<file path="config.mk">
export PLATFORM = ihp-sg13g2
export DESIGN_NAME = n_palabras
export DESIGN_NICKNAME = d
export VERILOG_FILES = /design/src/rtl/n_palabras_pkg.sv /design/src/rtl/n_palabras_timer.sv /design/src/rtl/n_palabras.sv
export SDC_FILE = /design/constraint.sdc
export NUM_CORES = 1
export LEC_CHECK = 0
export BUFFER_PORTS_ARGS = -buffer_cell sg13g2_buf_4
export CAP_MARGIN = 10
export CORE_UTILIZATION = 56
export DETAILED_ROUTE_END_ITERATION = 8
export PLACE_DENSITY = 0.92
export SYNTH_ARGS = -nofsm -noshare
export SYNTH_HDL_FRONTEND = slang
export SYNTH_SLANG_ARGS = --single-unit
</file>
<file path="constraint.sdc">
create_clock -name clk -period 1.5 [get_ports clk]
set_input_delay 0 -clock clk [delete_from_list [all_inputs] [get_ports clk]]
set_output_delay 0 -clock clk [all_outputs]
set_load 0.03 [all_outputs]
</file>
<file path="src/rtl/n_palabras_pkg.sv">
// Shared types and helpers for the n_palabras byte-to-word assembler.
//   state_e    : assembler states (CHECK only reachable with N_PALABRAS_CHECKSUM_EN)
//   MAX_BYTES  : widest supported word, in bytes
//   xor_bytes  : XOR of the low n bytes of a word (checksum reference)
package n_palabras_pkg;

    localparam int unsigned MAX_BYTES = 8;
    localparam int unsigned MAX_W     = 8 * MAX_BYTES;
    localparam int unsigned LANE_W    = $clog2(MAX_BYTES);

    typedef enum logic [1:0] {
        ST_IDLE    = 2'd0,
        ST_COLLECT = 2'd1,
        ST_CHECK   = 2'd2
    } state_e;

    // XOR of bytes 0..n-1 of word
    function automatic logic [7:0] xor_bytes(input logic [MAX_W-1:0] word,
                                             input int unsigned       n);
        logic [7:0] acc;
        acc = '0;
        for (int unsigned i = 0; i < MAX_BYTES; i++) begin
            if (i < n) begin
                acc = acc ^ word[i*8 +: 8];
            end
        end
        return acc;
    endfunction

endpackage

</file>
<file path="src/rtl/n_palabras_timer.sv">
// Inter-byte idle timer for n_palabras.
//   clk, rst  : clock, asynchronous active-low reset
//   load      : restart count at zero (wins over run/expire)
//   run       : count this cycle
//   expire_c  : combinational; high in the CYCLES-th consecutive run cycle after load
// CYCLES = 0 disables the timer entirely (expire_c tied low).
module n_palabras_timer #(
    parameter int unsigned CYCLES = 1024
) (
    input  logic clk,
    input  logic rst,
    input  logic load,
    input  logic run,
    output logic expire_c
);

    generate
        if (CYCLES == 0) begin : g_off
            assign expire_c = 1'b0;
        end else begin : g_on
            localparam int unsigned W = $clog2(CYCLES + 1);

            logic [W-1:0] cnt_q;
            logic [W-1:0] cnt_d;

            // Counter next-state and expiry detect
            always_comb begin
                cnt_d    = cnt_q;
                expire_c = run && !load && (cnt_q == W'(CYCLES - 1));
                if (load) begin
                    cnt_d = '0;
                end else if (expire_c) begin
                    cnt_d = '0;
                end else if (run) begin
                    cnt_d = cnt_q + W'(1);
                end
            end

            always_ff @(posedge clk or negedge rst) begin
                if (!rst) begin
                    cnt_q <= '0;
                end else begin
                    cnt_q <= cnt_d;
                end
            end
        end
    endgenerate

endmodule

</file>
<file path="src/rtl/n_palabras.sv">
// Assembles a stream of byte strobes into NUM_BYTES-wide words with a
// held valid/ready output, partial-word timeout and overflow reporting.
//   clk, rst     : clock, asynchronous active-low reset
//   dato/rx_flat : input byte and its one-cycle strobe
//   msb_first    : lane order, sampled on the first byte of each word
//   out_ready    : consumer accepts data_comple while flat_comple is high
//   data_comple  : assembled word, flat_comple its valid (held until accepted)
//   busy         : a partial word is being held
//   err_timeout / err_overflow / err_checksum : one-cycle error pulses
// Optional: N_PALABRAS_CHECKSUM_EN adds a trailing XOR checksum byte per word.
module n_palabras
    import n_palabras_pkg::*;
#(
    parameter int unsigned NUM_BYTES      = 4,
    parameter int unsigned TIMEOUT_CYCLES = 1024
) (
    input  logic                   clk,
    input  logic                   rst,
    input  logic [7:0]             dato,
    input  logic                   rx_flat,
    input  logic                   msb_first,
    input  logic                   out_ready,
    output logic [8*NUM_BYTES-1:0] data_comple,
    output logic                   flat_comple,
    output logic                   busy,
    output logic                   err_timeout,
    output logic                   err_overflow,
    output logic                   err_checksum
);

    localparam int unsigned WORD_W = 8 * NUM_BYTES;
    localparam int unsigned CNT_W  = $clog2(NUM_BYTES + 1);

    state_e              state_q, state_d;
    logic [CNT_W-1:0]    count_q, count_d;
    logic                msb_q, msb_d;
    logic [WORD_W-1:0]   asm_q, asm_d;
    logic [WORD_W-1:0]   data_q, data_d;
    logic                flat_q, flat_d;
    logic                busy_q, busy_d;
    logic                err_to_q, err_to_d;
    logic                err_ov_q, err_ov_d;
`ifdef N_PALABRAS_CHECKSUM_EN
    logic                err_ck_q, err_ck_d;
`endif

    logic                timer_load;
    logic                timer_run;
    logic                timer_expire;
    logic                msb_eff;
    logic [LANE_W-1:0]   lane;
    logic [WORD_W-1:0]   asm_ins;
    logic [WORD_W-1:0]   done_word;
    logic                word_done;
    logic                held;

    n_palabras_timer #(
        .CYCLES (TIMEOUT_CYCLES)
    ) u_timer (
        .clk      (clk),
        .rst      (rst),
        .load     (timer_load),
        .run      (timer_run),
        .expire_c (timer_expire)
    );

    // Next-state, assembly and output-register logic
    always_comb begin
        state_d    = state_q;
        count_d    = count_q;
        msb_d      = msb_q;
        asm_d      = asm_q;
        data_d     = data_q;
        flat_d     = flat_q;
        err_to_d   = 1'b0;
        err_ov_d   = 1'b0;
`ifdef N_PALABRAS_CHECKSUM_EN
        err_ck_d   = 1'b0;
`endif
        timer_load = 1'b0;
        timer_run  = (state_q != ST_IDLE);
        word_done  = 1'b0;
        done_word  = asm_q;

        // Lane order comes straight from the input on a word's first byte
        msb_eff = (state_q == ST_IDLE) ? msb_first : msb_q;
        lane    = msb_eff ? (LANE_W'(NUM_BYTES - 1) - LANE_W'(count_q)) : LANE_W'(count_q);

        // Current assembly with the incoming byte dropped into its lane
        asm_ins = (state_q == ST_IDLE) ? '0 : asm_q;
        for (int unsigned i = 0; i < NUM_BYTES; i++) begin
            if (LANE_W'(i) == lane) begin
                asm_ins[i*8 +: 8] = dato;
            end
        end

        // Output word still waiting for the consumer after this edge
        held = flat_q && !out_ready;

        case (state_q)
            ST_IDLE: begin
                if (rx_flat) begin
                    timer_load = 1'b1;
                    msb_d      = msb_first;
                    asm_d      = asm_ins;
                    count_d    = CNT_W'(1);
                    state_d    = ST_COLLECT;
                end
            end
            ST_COLLECT: begin
                if (rx_flat) begin
                    timer_load = 1'b1;
                    asm_d      = asm_ins;
                    if (count_q == CNT_W'(NUM_BYTES - 1)) begin
`ifdef N_PALABRAS_CHECKSUM_EN
                        count_d = CNT_W'(NUM_BYTES);
                        state_d = ST_CHECK;
`else
                        count_d   = '0;
                        state_d   = ST_IDLE;
                        word_done = 1'b1;
                        done_word = asm_ins;
`endif
                    end else begin
                        count_d = count_q + CNT_W'(1);
                    end
                end else if (timer_expire) begin
                    count_d  = '0;
                    state_d  = ST_IDLE;
                    err_to_d = 1'b1;
                end
            end
`ifdef N_PALABRAS_CHECKSUM_EN
            ST_CHECK: begin
                if (rx_flat) begin
                    timer_load = 1'b1;
                    count_d    = '0;
                    state_d    = ST_IDLE;
                    if (dato == xor_bytes(MAX_W'(asm_q), NUM_BYTES)) begin
                        word_done = 1'b1;
                    end else begin
                        err_ck_d = 1'b1;
                    end
                end else if (timer_expire) begin
                    count_d  = '0;
                    state_d  = ST_IDLE;
                    err_to_d = 1'b1;
                end
            end
`endif
            default: begin
                count_d = '0;
                state_d = ST_IDLE;
            end
        endcase

        // A finished word either replaces a free/accepted output or is dropped
        if (word_done && held) begin
            err_ov_d = 1'b1;
        end else if (word_done) begin
            data_d = done_word;
            flat_d = 1'b1;
        end else begin
            flat_d = held;
        end

        busy_d = (count_d != '0);
    end

    always_ff @(posedge clk or negedge rst) begin
        if (!rst) begin
            state_q  <= ST_IDLE;
            count_q  <= '0;
            msb_q    <= 1'b0;
            asm_q    <= '0;
            data_q   <= '0;
            flat_q   <= 1'b0;
            busy_q   <= 1'b0;
            err_to_q <= 1'b0;
            err_ov_q <= 1'b0;
        end else begin
            state_q  <= state_d;
            count_q  <= count_d;
            msb_q    <= msb_d;
            asm_q    <= asm_d;
            data_q   <= data_d;
            flat_q   <= flat_d;
            busy_q   <= busy_d;
            err_to_q <= err_to_d;
            err_ov_q <= err_ov_d;
        end
    end

`ifdef N_PALABRAS_CHECKSUM_EN
    always_ff @(posedge clk or negedge rst) begin
        if (!rst) begin
            err_ck_q <= 1'b0;
        end else begin
            err_ck_q <= err_ck_d;
        end
    end
    assign err_checksum = err_ck_q;
`else
    assign err_checksum = 1'b0;
`endif

    assign data_comple  = data_q;
    assign flat_comple  = flat_q;
    assign busy         = busy_q;
    assign err_timeout  = err_to_q;
    assign err_overflow = err_ov_q;

endmodule

</file>
After elaboration in Yosys (flattened, before gate mapping):

Cells that the tools add are included.

* output and inout port bits: 37
* logic and storage cells: 72
* input bits: 13
* flip-flop bits (word level): 85

* reductions and logical operators: 16
* $add $sub $neg: 3
* multiplexer cells: 33
* equality and inequality tests: 9
* bitwise gates (word level): 1

Operator list (number)
* $mux W32: 4
* $mux W11: 3
* $mux W8: 4
* $mux W3: 5
* $add A11 B1 Y11 const B: 1
* $eq A11 B10 Y1 const B: 1
* $mux W1: 11
* $mux W2: 4
* $eq A2 B3 Y1 const A: 2
* $ne A3 B3 Y1 const B: 2
* $pmux W3 S2: 1
* $reduce_and A2 Y1: 3
* $reduce_bool A3 Y1: 2
* $logic_and A1 B1 Y1: 4
* $pmux W2 S2: 1
* $add A3 B1 Y3 const B: 1
* $eq A1 B3 Y1 const A: 1
* $eq A3 B2 Y1 const B: 1
* $logic_not A3 Y1: 1
* $reduce_and A3 Y1: 1
* $sub A2 B3 Y3 const A: 1
* $eq A2 B1 Y1 const B: 1
* $logic_not A1 Y1: 2
* $logic_not A2 Y1: 1
* other kinds (4): 4

Logic depth before layout (Yosys ltp):

Gate-level depths: netlist (run 1).

* depth in word-level cells: 10
* gate-level depth with buffers: 9

Cells and area by module:

From an unflattened synthesis (run 1), not the netlist that was laid out.

* cell total of the unflattened synthesis: 401
* area, all modules: 7229.8 um^2

By module, submodules not included
* n_palabras: sequential area each 3576.2 um^2, times used 1, area an instance 6248.2 um^2, cells an instance 346
* n_palabras_timer: sequential area each 538.9 um^2, times used 1, area an instance 981.6 um^2, cells an instance 55

Worst setup path before layout (run 1):

OpenSTA, ideal clock, no wires.

* path kind: register to register
* start point: reg count_q[1]
* end point: reg data_q[16] (netlist: data_comple[16])
* data arrival time: 0.914 ns
* slack: 0.464 ns
* setup time: 0.122 ns
* path buffers: 3
* stages on the path, launching flop included: 7
* required time: 1.378 ns
* cell sequence: dfrbpq_1 > and2_1 > buf_4 > and4_1 > buf_8 > buf_8 > mux2_1

* word-level cells in the longest chain between the ends: 7
* elaborated cells on any way between the ends: 14
* those cells by class: add/sub: 1; eq/ne: 2; mux: 8; bitwise: 1; reduce/logical: 2

Ends and longest elaborated chain
* start, declared: RTL line n_palabras.sv:35 `logic [CNT_W-1:0] count_q, count_d;`
* start signal, assigned: RTL line n_palabras.sv:183 `count_q <= count_d;`
* $sub A2 B3 Y3 or $eq A3 B2 Y1 (tied branches): RTL line n_palabras.sv:87, n_palabras.sv:114
* $mux W3 or $mux W1 (tied branches): RTL line n_palabras.sv:87, n_palabras.sv:114
* $eq A2 B3 Y1 or $mux W1 (tied branches): RTL line n_palabras.sv:92, n_palabras.sv:111
* $mux W8 or $mux W1 (tied branches): RTL line n_palabras.sv:92, n_palabras.sv:100
* $mux W32 or $logic_and A1 B1 Y1 (tied branches): RTL line n_palabras.sv:114, n_palabras.sv:158
* $mux W32 or $not A1 Y1 (tied branches)
* $mux W32 or $reduce_and A2 Y1 (tied branches)
* end signal, assigned: RTL line n_palabras.sv:186 `data_q <= data_d;`
* end, declared: RTL line n_palabras.sv:38 `logic [WORD_W-1:0] data_q, data_d;`

Parallel ways exist; a longest one is shown, timed or not.
A chain may end at the register's enable or synchronous reset.

Worst setup path in the final report (run 1):

* start point: reg count_q[2]
* end point: reg data_q[26] (netlist: data_comple[26])

The elaborated chain is that of the path after synthesis.

==> results of run 1 <==
cell type report:
type | instances | share of cell area
Clock buffer | 17 | 0.04697
Clock inverter | 12 | 0.007828
Inverter | 3 | 0.001957
Multi-Input combinational cell | 248 | 0.3053
Sequential cell | 84 | 0.4932
Tie cell | 1 | 0.0008698
Timing Repair Buffer | 101 | 0.1439
state kept, by name (all words and copies together), names as in the netlist:
name	cells
busy	1
flat_comple	1
err_overflow	1
msb_q	1
u_timer.g_on.cnt_q	11
data_comple	32
err_timeout	1
state_q	1
asm_q	32
count_q	3
through the flow:
stage               hold slack (ns)  worst slack [ns]  cells
global placement             0.1694            0.2390    425
global route                 0.1849           0.05998    466
floorplan                   0.09701            0.4641    359
finish                       0.2003            0.1759    466
CTS                        0.005254            0.1385    465
detailed placement           0.1753            0.1644    425
cells in the mapped netlist (all sizes together):
library cell  instances
inv                   3
nand2b               20
dfrbpq               84
or2                   1
a221oi                2
or3                   1
a22oi                16
nand3                 4
nand4                 4
nor2                 31
nand2                34
a21oi                21
and2                  5
xnor2                 4
mux2                 25
nor2b                13
tielo                 1
o21ai                56
xor2                  5
and4                  2
nor3                  1
buf                  23
nor4                  3
metal layers:
metal,share of wire,vias to the layer above,GRT usage
Metal5,0.00086,-,0
Metal4,0.088,3,0.01427
Metal2,0.52,1424,0.2481
Metal1,-,1523,-
Metal3,0.39,164,0.1199
worst paths after layout:
path	endpoint	slack (ns)	cells after the start
max in group asynchronous	data_comple[3]	0.70	4
min reg2reg	u_timer.g_on.cnt_q[10]	0.28	2
max reg2reg	data_comple[26]	0.18	6
min in group asynchronous	asm_q[9]	0.38	3
min	u_timer.g_on.cnt_q[9]	0.20	3
max	data_comple[26]	0.18	6
power groups by stage:
stage	Clock, mW	Sequential (mW)	Combinational (mW)
CTS	1.44	4.54	2.46
finish	1.44	4.55	2.48
global placement	0	4.52	2.31
detailed placement	0	4.56	2.41
floorplan	0	4.82	1.34
global route	1.56	4.61	2.69
cell families (layout without fill, tap and decap cells):
group / Yosys count / after routing / synth area share
mux: 25 / 25 / 0.06465
buf+inv: 26 / 133 / 0.05721
compound gates: 95 / 95 / 0.1359
flops: 84 / 84 / 0.5819
other cells: 1 / 1 / 0.001026
simple gates: 119 / 119 / 0.1409
xor+xnor: 9 / 9 / 0.01847
what timing repair did:
item	in CTS	in global routing
hold buffers	11	1
gates resized for setup	0	1
setup endpoints to repair	0	1
endpoints found under the hold margin	50	1
worst min-delay path, delay by kind of cell:
family        cells  cell delay (ns)
simple gates      1             0.04
buf+inv           2             0.46
==> metrics.md, run 1 <==
| Metric | Value |
|---|---|
| Status | complete, but fails checks |
| Violated checks | fanout limit |
| Most frequent cells in the layout | 84 x dfrbpq_1, 56 x o21ai_1, 49 x buf_4, 35 x buf_1, 34 x nand2_1 |
| Global-route wire length before repair | 21,790 µm |
| Nets | 469 |
| Final core utilization | 0.6806 |
| Via count | 3,114 |
| Final hold vios | 0 |
| DR WL Metal3 | between 5000 and 6000 µm |
| Dominant cell type by area after synthesis | dfrbpq_1 |
| Startpoint types | register |
| Fin area | around 8300 µm² |
| Vias per std cell | ~6.7 |
| CP arrival | between 1.5 and 2 ns |
| Slew margin rel. | 0.8479 |
| CP max stage delay | between 0.3 and 0.4 ns |
| Avg Cell Area, Syn | slightly below 20 µm² |
| Starting Density | 0.5769 |
| Synthesized Nets | roughly 370 |
| Critical path type | reg -> reg |
| RSZ-0062 raised after global routing | false |
| # rows | 29 |
| Sequential-to-total area share from yosys stat | 0.5819 |
| Layout area overhead | 17.98% |
| Core area | about 12,000 µm² |
| Largest net degree at the start of global routing | 17 |
| CP Data Required Time | between 1.5 and 2 ns |
| Cell Int Power | around 6.0 mW |
| Total Neg Setup Slack | 0 ns |
| Setup bufs post-CTS | 0 |
| Worst-path cell chain | nor2b_1 -> and4_2 -> buf_2 -> buf_2 -> nor2_1 -> a21oi_2 |
| Cells after Synth | 359 |
| Routed wl Metal4 | between 1000 and 1500 µm |
| Power share of the combinational group | 0.293 |
| Tapcells | 0 |
| Pins Over Slew Limit | 0 |
| Die width | 147.4 µm |
| Most area-consuming cells after synthesis | dfrbpq_1 58%, o21ai_1 7.2%, mux2_1 5.9% |
| Multi-input logic area | ~2500 µm² |
| Switching power | about 2.4 mW |
| Post-DRT Antenna Nets | 0 |
| R2r startpoint | count_q[2] |
| Most frequent CP cell | buf_2 |
| Cell at the slowest stage of the critical path | and4_2 |
| Die height | between 100 and 150 µm |
| Number of global-route vias before repair | approximately 3,100 |
| GRT Residual Overflow | 0 |
| PD cells | approximately 1000 nW/µm² |
| Max cap viols | 0 |
| Synth top area share | 0.5819 |
| Clock group share of total power | 0.170 |
| Pre-Repair DR Iteration Count | 4 |
| CTS buffer count | 17 |
| Hpwl dp | 9576 µm |
| Fillers | between 500 and 600 |
| Starting DRC count in detailed routing | approximately 240 |
| Worst-path clk slew | 0.04 ns |
| Tot GR Track Use | 0.09117 |
| Commonest non-fill, non-tap cell in the layout | dfrbpq_1 |
| Mapped cell area | 7073 µm² |
| Pwr Total | 8.469 mW |
| Yosys reg bits | 84 |
| Hold path start | rx_flat |
| Clock sink total | between 80 and 90 |
| Clk_skew | between 0.006 and 0.007 ns |
| Worst vdd ir | roughly 11,000 µV |
| H-tree depth | 4 |
| Area after DPL | between 7000 and 8000 µm² |
| Gpl congestion | between 0.4 and 0.5 |
| Static Leak | ~320 nW |
| Worst Setup End Kind | register |
| DRC viols | 0 |
| Die area | 21,720 µm² |
| Bufs and invs on worst path | 2 |
| Wire length on Metal2 | slightly above 7000 µm |
| Class of the worst hold path | in -> reg |
| Minimum clock period | approximately 1.3 ns |
| Clk buf depth | 2 |
| CTS tree | done |
| Worst-path fanout max | 8 |
| Clk Latency, worst-skew pair | about 0.34 ns |
| IO Port Bufs | 48 |
| Io pins | 50 |
| Net Sw Frac | 0.2863 |
| Library cells used by synthesis | 31 |
| WL final | ~14,000 µm |
| Slew at the pin with the worst max-slew slack | 0.3813 ns |
| Max-fanout violation count | 1 |
| Register area | slightly above 4000 µm² |
| Clk root buf | buf_4 |
| Share of layout cells above drive strength 1 | 0.1867 |
| Ratio of final minimum period to clock period | 0.8827 |
| Yosys warning count | 1 |
| Crit path from | count_q[2] |
| CP top delay family | simple AND/OR/NAND/NOR gates |
| Seq pwr share | 0.537 |
| Max Freq | 755.2 MHz |
| Setup violators final | 0 |
| ANT cells | 0 |
| Initial antenna violation count | 0 |
| Routed WL per cell | around 30 µm |
Note: power is estimated with default switching activity, not from simulation.
==> inputs of run 2 (changes only) <==
SLEW_MARGIN = 15   (was not set)
clock period = 1.7 ns   (was 1.5 ns; I/O delays follow)
==> run 2 against run 1 <==
- core utilization shrank 0.19 points
- the run still ends with fanout limit unresolved
- sequential power shrank 12%
- global-route usage shrank 0.62 points
- clock skew shrank 0.0013 ns
- routed wire length shrank 7.7%
- sequential share of layout area grew 0.14 points
- critical path depth shrank 1
- largest cell class unchanged
- cell count shrank 0.43%
- worst setup slack gained 0.15 ns
- first-iteration DRC count shrank 26%
- highest routed layer is now Metal4
==> metrics.md, run 2 (synthesis results as in run 1) <==
| Metric | Value |
|---|---|
| Setup violators final | 0 |
| Layout area overhead | 17.65% |
| Clock group share of total power | 0.169 |
| Clk root buf | buf_4 |
| Pre-Repair DR Iteration Count | 4 |
| Cell at the slowest stage of the critical path | a221oi_1 |
| Hpwl dp | roughly 9400 µm |
| Cell Int Power | 5.322 mW |
| Reg-to-reg slack, setup | ~0.33 ns |
| Total Neg Setup Slack | 0 ns |
| Multi-input logic area | 2546 µm² |
| Violated checks | fanout limit |
| Share of layout cells above drive strength 1 | 0.1767 |
| Fillers | roughly 530 |
| Max Freq | about 730 MHz |
| Static Leak | about 320 nW |
| RR Endpoint | data_comple[29] |
| Worst Setup End Kind | register |
| Nets | 467 |
| CTS buffer count | 17 |
| Vias per std cell | around 6.5 |
| CP Data Required Time | approximately 1.9 ns |
| Die area | about 22,000 µm² |
| Setup bufs post-CTS | 0 |
| Clk buf depth | 2 |
| Register area | approximately 4000 µm² |
| R2r startpoint | count_q[0] |
| Die height | roughly 150 µm |
| Worst-path clk slew | ~0.03 ns |
| Slew at the pin with the worst max-slew slack | about 0.46 ns |
| CP max stage delay | ~0.42 ns |
| Critical path type | reg -> reg |
| Gpl congestion | approximately 0.45 |
| Largest net degree at the start of global routing | 17 |
| CTS tree | done |
| Global-route wire length before repair | 20,760 µm |
| Die width | between 100 and 150 µm |
| RSZ-0062 raised after global routing | false |
| Startpoint types | register |
| Power share of the combinational group | 0.291 |
| Starting DRC count in detailed routing | between 150 and 200 |
| DRC viols | 0 |
| FF-to-FF path depth | 5 |
| Pins Over Slew Limit | 0 |
| Via count | about 3,000 |
| Routed WL per cell | 27.74 µm |
| Net Sw Frac | 0.2805 |
| Minimum clock period | approximately 1.4 ns |
| WL final | about 13,000 µm |
| Tot GR Track Use | 0.08492 |
| H-tree depth | 4 |
| Commonest non-fill, non-tap cell in the layout | dfrbpq_1 |
| Clock sink total | 84 |
| Slew margin rel. | 0.8169 |
| Ratio of final minimum period to clock period | 0.8068 |
| CP arrival | between 1.5 and 2 ns |
| Clk_skew | approximately 0.0056 ns |
| Clk Latency, worst-skew pair | roughly 0.33 ns |
| Io pins | 50 |
| Initial antenna violation count | 0 |
| ANT cells | 0 |
| Max cap viols | 0 |
| Post-DRT Antenna Nets | 0 |
| Class of the worst hold path | in -> async |
| Most frequent cells in the layout | 84 x dfrbpq_1, 56 x o21ai_1, 49 x buf_4, 37 x buf_1, 34 x nand2_1 |
| Seq pwr share | 0.540 |
| PD cells | between 800 and 900 nW/µm² |
| Max-fanout violation count | 1 |
| IO Port Bufs | 48 |
| Switching power | about 2.1 mW |
| Worst-path cell chain | and2_1 -> a221oi_1 -> buf_1 -> a22oi_1 -> a21oi_1 |
| GRT Residual Overflow | 0 |
| Crit path from | count_q[0] |
| # rows | 29 |
| Final hold vios | 0 |
| Tapcells | 0 |
| Worst vdd ir | a little over 9000 µV |
| Core area | 12,260 µm² |
| Worst-path fanout max | 8 |
| Number of global-route vias before repair | a little over 3,000 |
| Status | complete, but fails checks |
| Starting Density | 0.5769 |
| Hold Slack | between 0.2 and 0.3 ns |
| End of the critical path | data_comple[29] |
## run 2: power groups by stage
| stage | registers, mW | logic, mW | clock network [mW] |
|---|---|---|---|
| after floorplan | 4.25 | 1.18 | 0 |
| after detailed placement | 4.02 | 2.09 | 0 |
| after CTS | 3.99 | 2.15 | 1.26 |
| after global routing | 4.05 | 2.33 | 1.35 |
| after global placement | 3.98 | 2.02 | 0 |
| final | 3.99 | 2.15 | 1.25 |
## run 2: repair_timing
item                                   CTS  global route
resized for setup                        0             0
endpoints found under the hold margin   43             0
hold buffers                            12             0
## run 2: final cells by class
cell class / count / area share
clock inverter: 12 / 0.007850
clock buffer: 17 / 0.04710
multi-input combinational: 248 / 0.3059
timing repair buffer: 99 / 0.1417
sequential: 84 / 0.4945
inverter: 3 / 0.001962
tie: 1 / 0.0008722
## run 2: metrics by stage
| step | power, mW | instance area, µm² | cells | utilization | setup WS (ns) |
|---|---|---|---|---|---|
| after floorplan | 5.432 | 7073 | 359 | - | 0.6641 |
| after global placement | 6.005 | 7668 | 423 | 0.6254 | 0.4553 |
| after detailed placement | 6.109 | 7668 | 423 | 0.6254 | 0.3749 |
| after CTS | 7.403 | 8321 | 464 | 0.6787 | 0.3629 |
| after global routing | 7.733 | 8321 | 464 | 0.6787 | 0.2254 |
| final | 7.397 | 8321 | 464 | 0.6787 | 0.3284 |
## run 2: worst min-delay path by stage
stage / slack [ns] / startpoint / endpoint / depth (start not counted)
after CTS: 0.24 / msb_first / msb_q / 3
after detailed placement: 0.20 / msb_first / msb_q / 2
after global routing: 0.23 / rst / flat_comple / 2
final: 0.25 / rst / flat_comple / 2
after global placement: 0.21 / rst / flat_comple / 1
after floorplan: 0.1 / rst / asm_q[0] / 0
## run 2: routing by layer
| metal | vias to the layer above | GRT usage | wire length [µm] |
|---|---|---|---|
| Metal5 | - | 0 | 0 |
| Metal4 | 0 | 0.005963 | 741 |
| Metal3 | 98 | 0.1169 | 5256 |
| Metal2 | 1380 | 0.2317 | 6873 |
| Metal1 | 1519 | - | - |
## run 2: critical path: cells and delay by family, from the launching register on
kind,cells,cell delay (ns)
compound gates,3,0.64
buf+inv,1,0.26
flops,1,0.20
simple gates,1,0.15
==> inputs of run 3 (changes only) <==
CORE_UTILIZATION = 52   (was 56)
PLACE_DENSITY = 0.9   (was 0.92)
clock period = 1.2 ns   (was 1.7 ns; I/O delays follow)
==> run 3 against run 2 <==
- the run still ends with fanout limit unresolved
- count of clock-buffer cells in the layout did not move
- cell count grew 2.6%
- global-route usage shrank 0.78 points
- first-iteration DRC count is 31% higher
- core utilization is 3.5 points lower
- routed wire length shrank 2.1%
- worst setup slack worse by 0.26 ns
- die area up 5.8%
- largest cell class unchanged
==> metrics.md, run 3 (synthesis results as in run 1) <==
| Metric | Value |
|---|---|
| Status | complete, but fails checks |
| Violated checks | fanout limit |
| DR WL Metal3 | 5365 µm |
| Number of global-route vias before repair | between 3,000 and 4,000 |
| Clk root buf | buf_4 |
| # rows | 30 |
| Hold Slack | between 0.2 and 0.25 ns |
| Tot GR Track Use | 0.07712 |
| PD cells | roughly 1200 nW/µm² |
| Starting DRC count in detailed routing | about 240 |
| WL final | about 13,000 µm |
| DRC viols | 0 |
| Reg-to-reg slack, setup | a little over 0.07 ns |
| Clk_skew | 0.004564 ns |
| Tapcells | 0 |
| H-tree depth | 4 |
| Vias per std cell | 6.384 |
| Hold path depth | 4 |
| Starting Density | 0.5369 |
| Startpoint types | register |
| Io pins | 50 |
| Hold path start | rx_flat |
| Worst vdd ir | about 14,000 µV |
| Pwr Total | between 10 and 15 mW |
| Max Freq | ~890 MHz |
| Switching power | 2.913 mW |
| Core area | around 13,000 µm² |
| Total Neg Setup Slack | 0 ns |
| Max cap viols | 0 |
| Critical path type | reg -> reg |
| Via count | around 3,000 |
| Minimum clock period | approximately 1.1 ns |
| Static Leak | roughly 360 nW |
| Post-DRT Antenna Nets | 0 |
| ANT cells | 0 |
| Post-Layout Cell Count | about 480 |
| Routed WL per cell | around 26 µm |
| Nets | about 480 |
| Worst-path fanout max | 8 |
| Crit path from | msb_q |
| Worst-path clk slew | roughly 0.040 ns |
| Pins Over Slew Limit | 0 |
| CP arrival | 1.34 ns |
| Cell Int Power | about 7.6 mW |
| Layout area overhead | 19.96% |
| R2r startpoint | msb_q |
| Gpl congestion | roughly 0.49 |
| Clock group share of total power | 0.167 |
| Clock sink total | 84 |
| Fin area | 8484 µm² |
| Die area | 22,990 µm² |
| Share of layout cells above drive strength 1 | 0.2017 |
| IO Port Bufs | 48 |
| Final hold vios | 0 |
| RSZ-0062 raised after global routing | false |
| CTS tree | done |
| Die width | ~150 µm |
| Global-route wire length before repair | 20,320 µm |
| CP Data Required Time | around 1.4 ns |
| GRT Residual Overflow | 0 |
| CTS buffer count | 17 |
| Most frequent cells in the layout | 84 x dfrbpq_1, 56 x o21ai_1, 50 x buf_4, 38 x buf_1, 34 x nand2_1 |
| Routed wl Metal4 | 581 µm |
| Worst Setup End Kind | register |
| Area after DPL | 7820 µm² |
| Largest net degree at the start of global routing | 17 |
| Seq pwr share | 0.535 |
| FF-to-FF path depth | 4 |
| RR Endpoint | data_comple[26] |
| Pre-Repair DR Iteration Count | 4 |
| Ratio of final minimum period to clock period | 0.9401 |
| Setup violators final | 0 |
| Class of the worst hold path | in -> reg |
| Slew margin rel. | 0.8930 |
| Slew at the pin with the worst max-slew slack | between 0.2 and 0.3 ns |
| Power share of the combinational group | 0.298 |
| Die height | roughly 150 µm |
| Initial antenna violation count | 0 |
| Max-fanout violation count | 1 |
| Hpwl dp | approximately 9000 µm |
| Placed cell count | between 400 and 500 |
| End of the critical path | data_comple[26] |
| Setup bufs post-CTS | 0 |
| Wire length on Metal2 | approximately 6600 µm |
| Commonest non-fill, non-tap cell in the layout | dfrbpq_1 |
| Net Sw Frac | 0.2763 |
| Clk buf depth | 2 |
| Clk Latency, worst-skew pair | around 0.33 ns |
## run 3: cell count changes in the layout (fill, tap and decap cells not counted)
| cell | previous run | this run |
|---|---|---|
| buf_2 | 2 | 9 |
| buf_8 | 16 | 19 |
| and2_1 | 5 | 3 |
| and2_2 | 0 | 2 |
| buf_1 | 37 | 38 |
| buf_4 | 49 | 50 |
| nor2b_1 | 12 | 11 |
| nor2b_2 | 1 | 2 |
## run 3: worst min-delay path by stage
stage | endpoint | slack (ns)
floorplan | asm_q[0] | 0.1
global placement | count_q[2] | 0.20
detailed placement | count_q[1] | 0.20
CTS | count_q[1] | 0.23
global route | data_comple[8] | 0.23
finish | count_q[2] | 0.24
## run 3: area by class of cell
type	instances	area, µm²
timing repair buffer	111	1335
clock inverter	12	65.32
tie	1	7.258
multi-input combinational	248	2553
clock buffer	17	391.9
sequential	84	4115
inverter	3	16.33
fill	601	4688
## run 3: worst max-delay path, stage by stage (launching register included)
cell and delay, ns:
dfrbpq_1 0.24, mux2_1 0.25, mux2_2 0.29, a22oi_1 0.14
a21oi_2 0.09
## run 3: metrics by stage
| stage | utilization | worst slack, ns |
|---|---|---|
| 4_1_cts | 0.6433 | 0.02939 |
| 2_1_floorplan | - | 0.1641 |
| 5_1_grt | 0.6441 | 0.009148 |
| 3_3_place_gp | 0.5937 | 0.1196 |
| 6_report | 0.6441 | 0.07193 |
| 3_5_place_dp | 0.5937 | 0.06665 |
## run 3: routing by layer
metal / vias up / global-route usage / part of all wire
Metal1: 1543 / - / -
Metal2: 1399 / 0.2041 / 0.53
Metal3: 94 / 0.1144 / 0.43
Metal4: 3 / 0.001183 / 0.046
Metal5: - / 0 / 0.0024
## run 3: timing repair
| action | 4_1_cts | 5_1_grt |
|---|---|---|
| resized for setup | 0 | 5 |
| setup endpoints to repair | 0 | 13 |
| hold buffers | 12 | 0 |
| endpoints found under the hold margin | 53 | 0 |
## run 3: power groups by stage
stage                     clock network (mW)  registers, mW  logic (mW)
after floorplan                            0           6.02        1.67
after global placement                     0           5.64        2.97
after detailed placement                   0           5.67        3.06
after CTS                               1.79           5.63        3.12
after global routing                    1.92           5.72        3.41
final                                   1.76           5.64        3.14
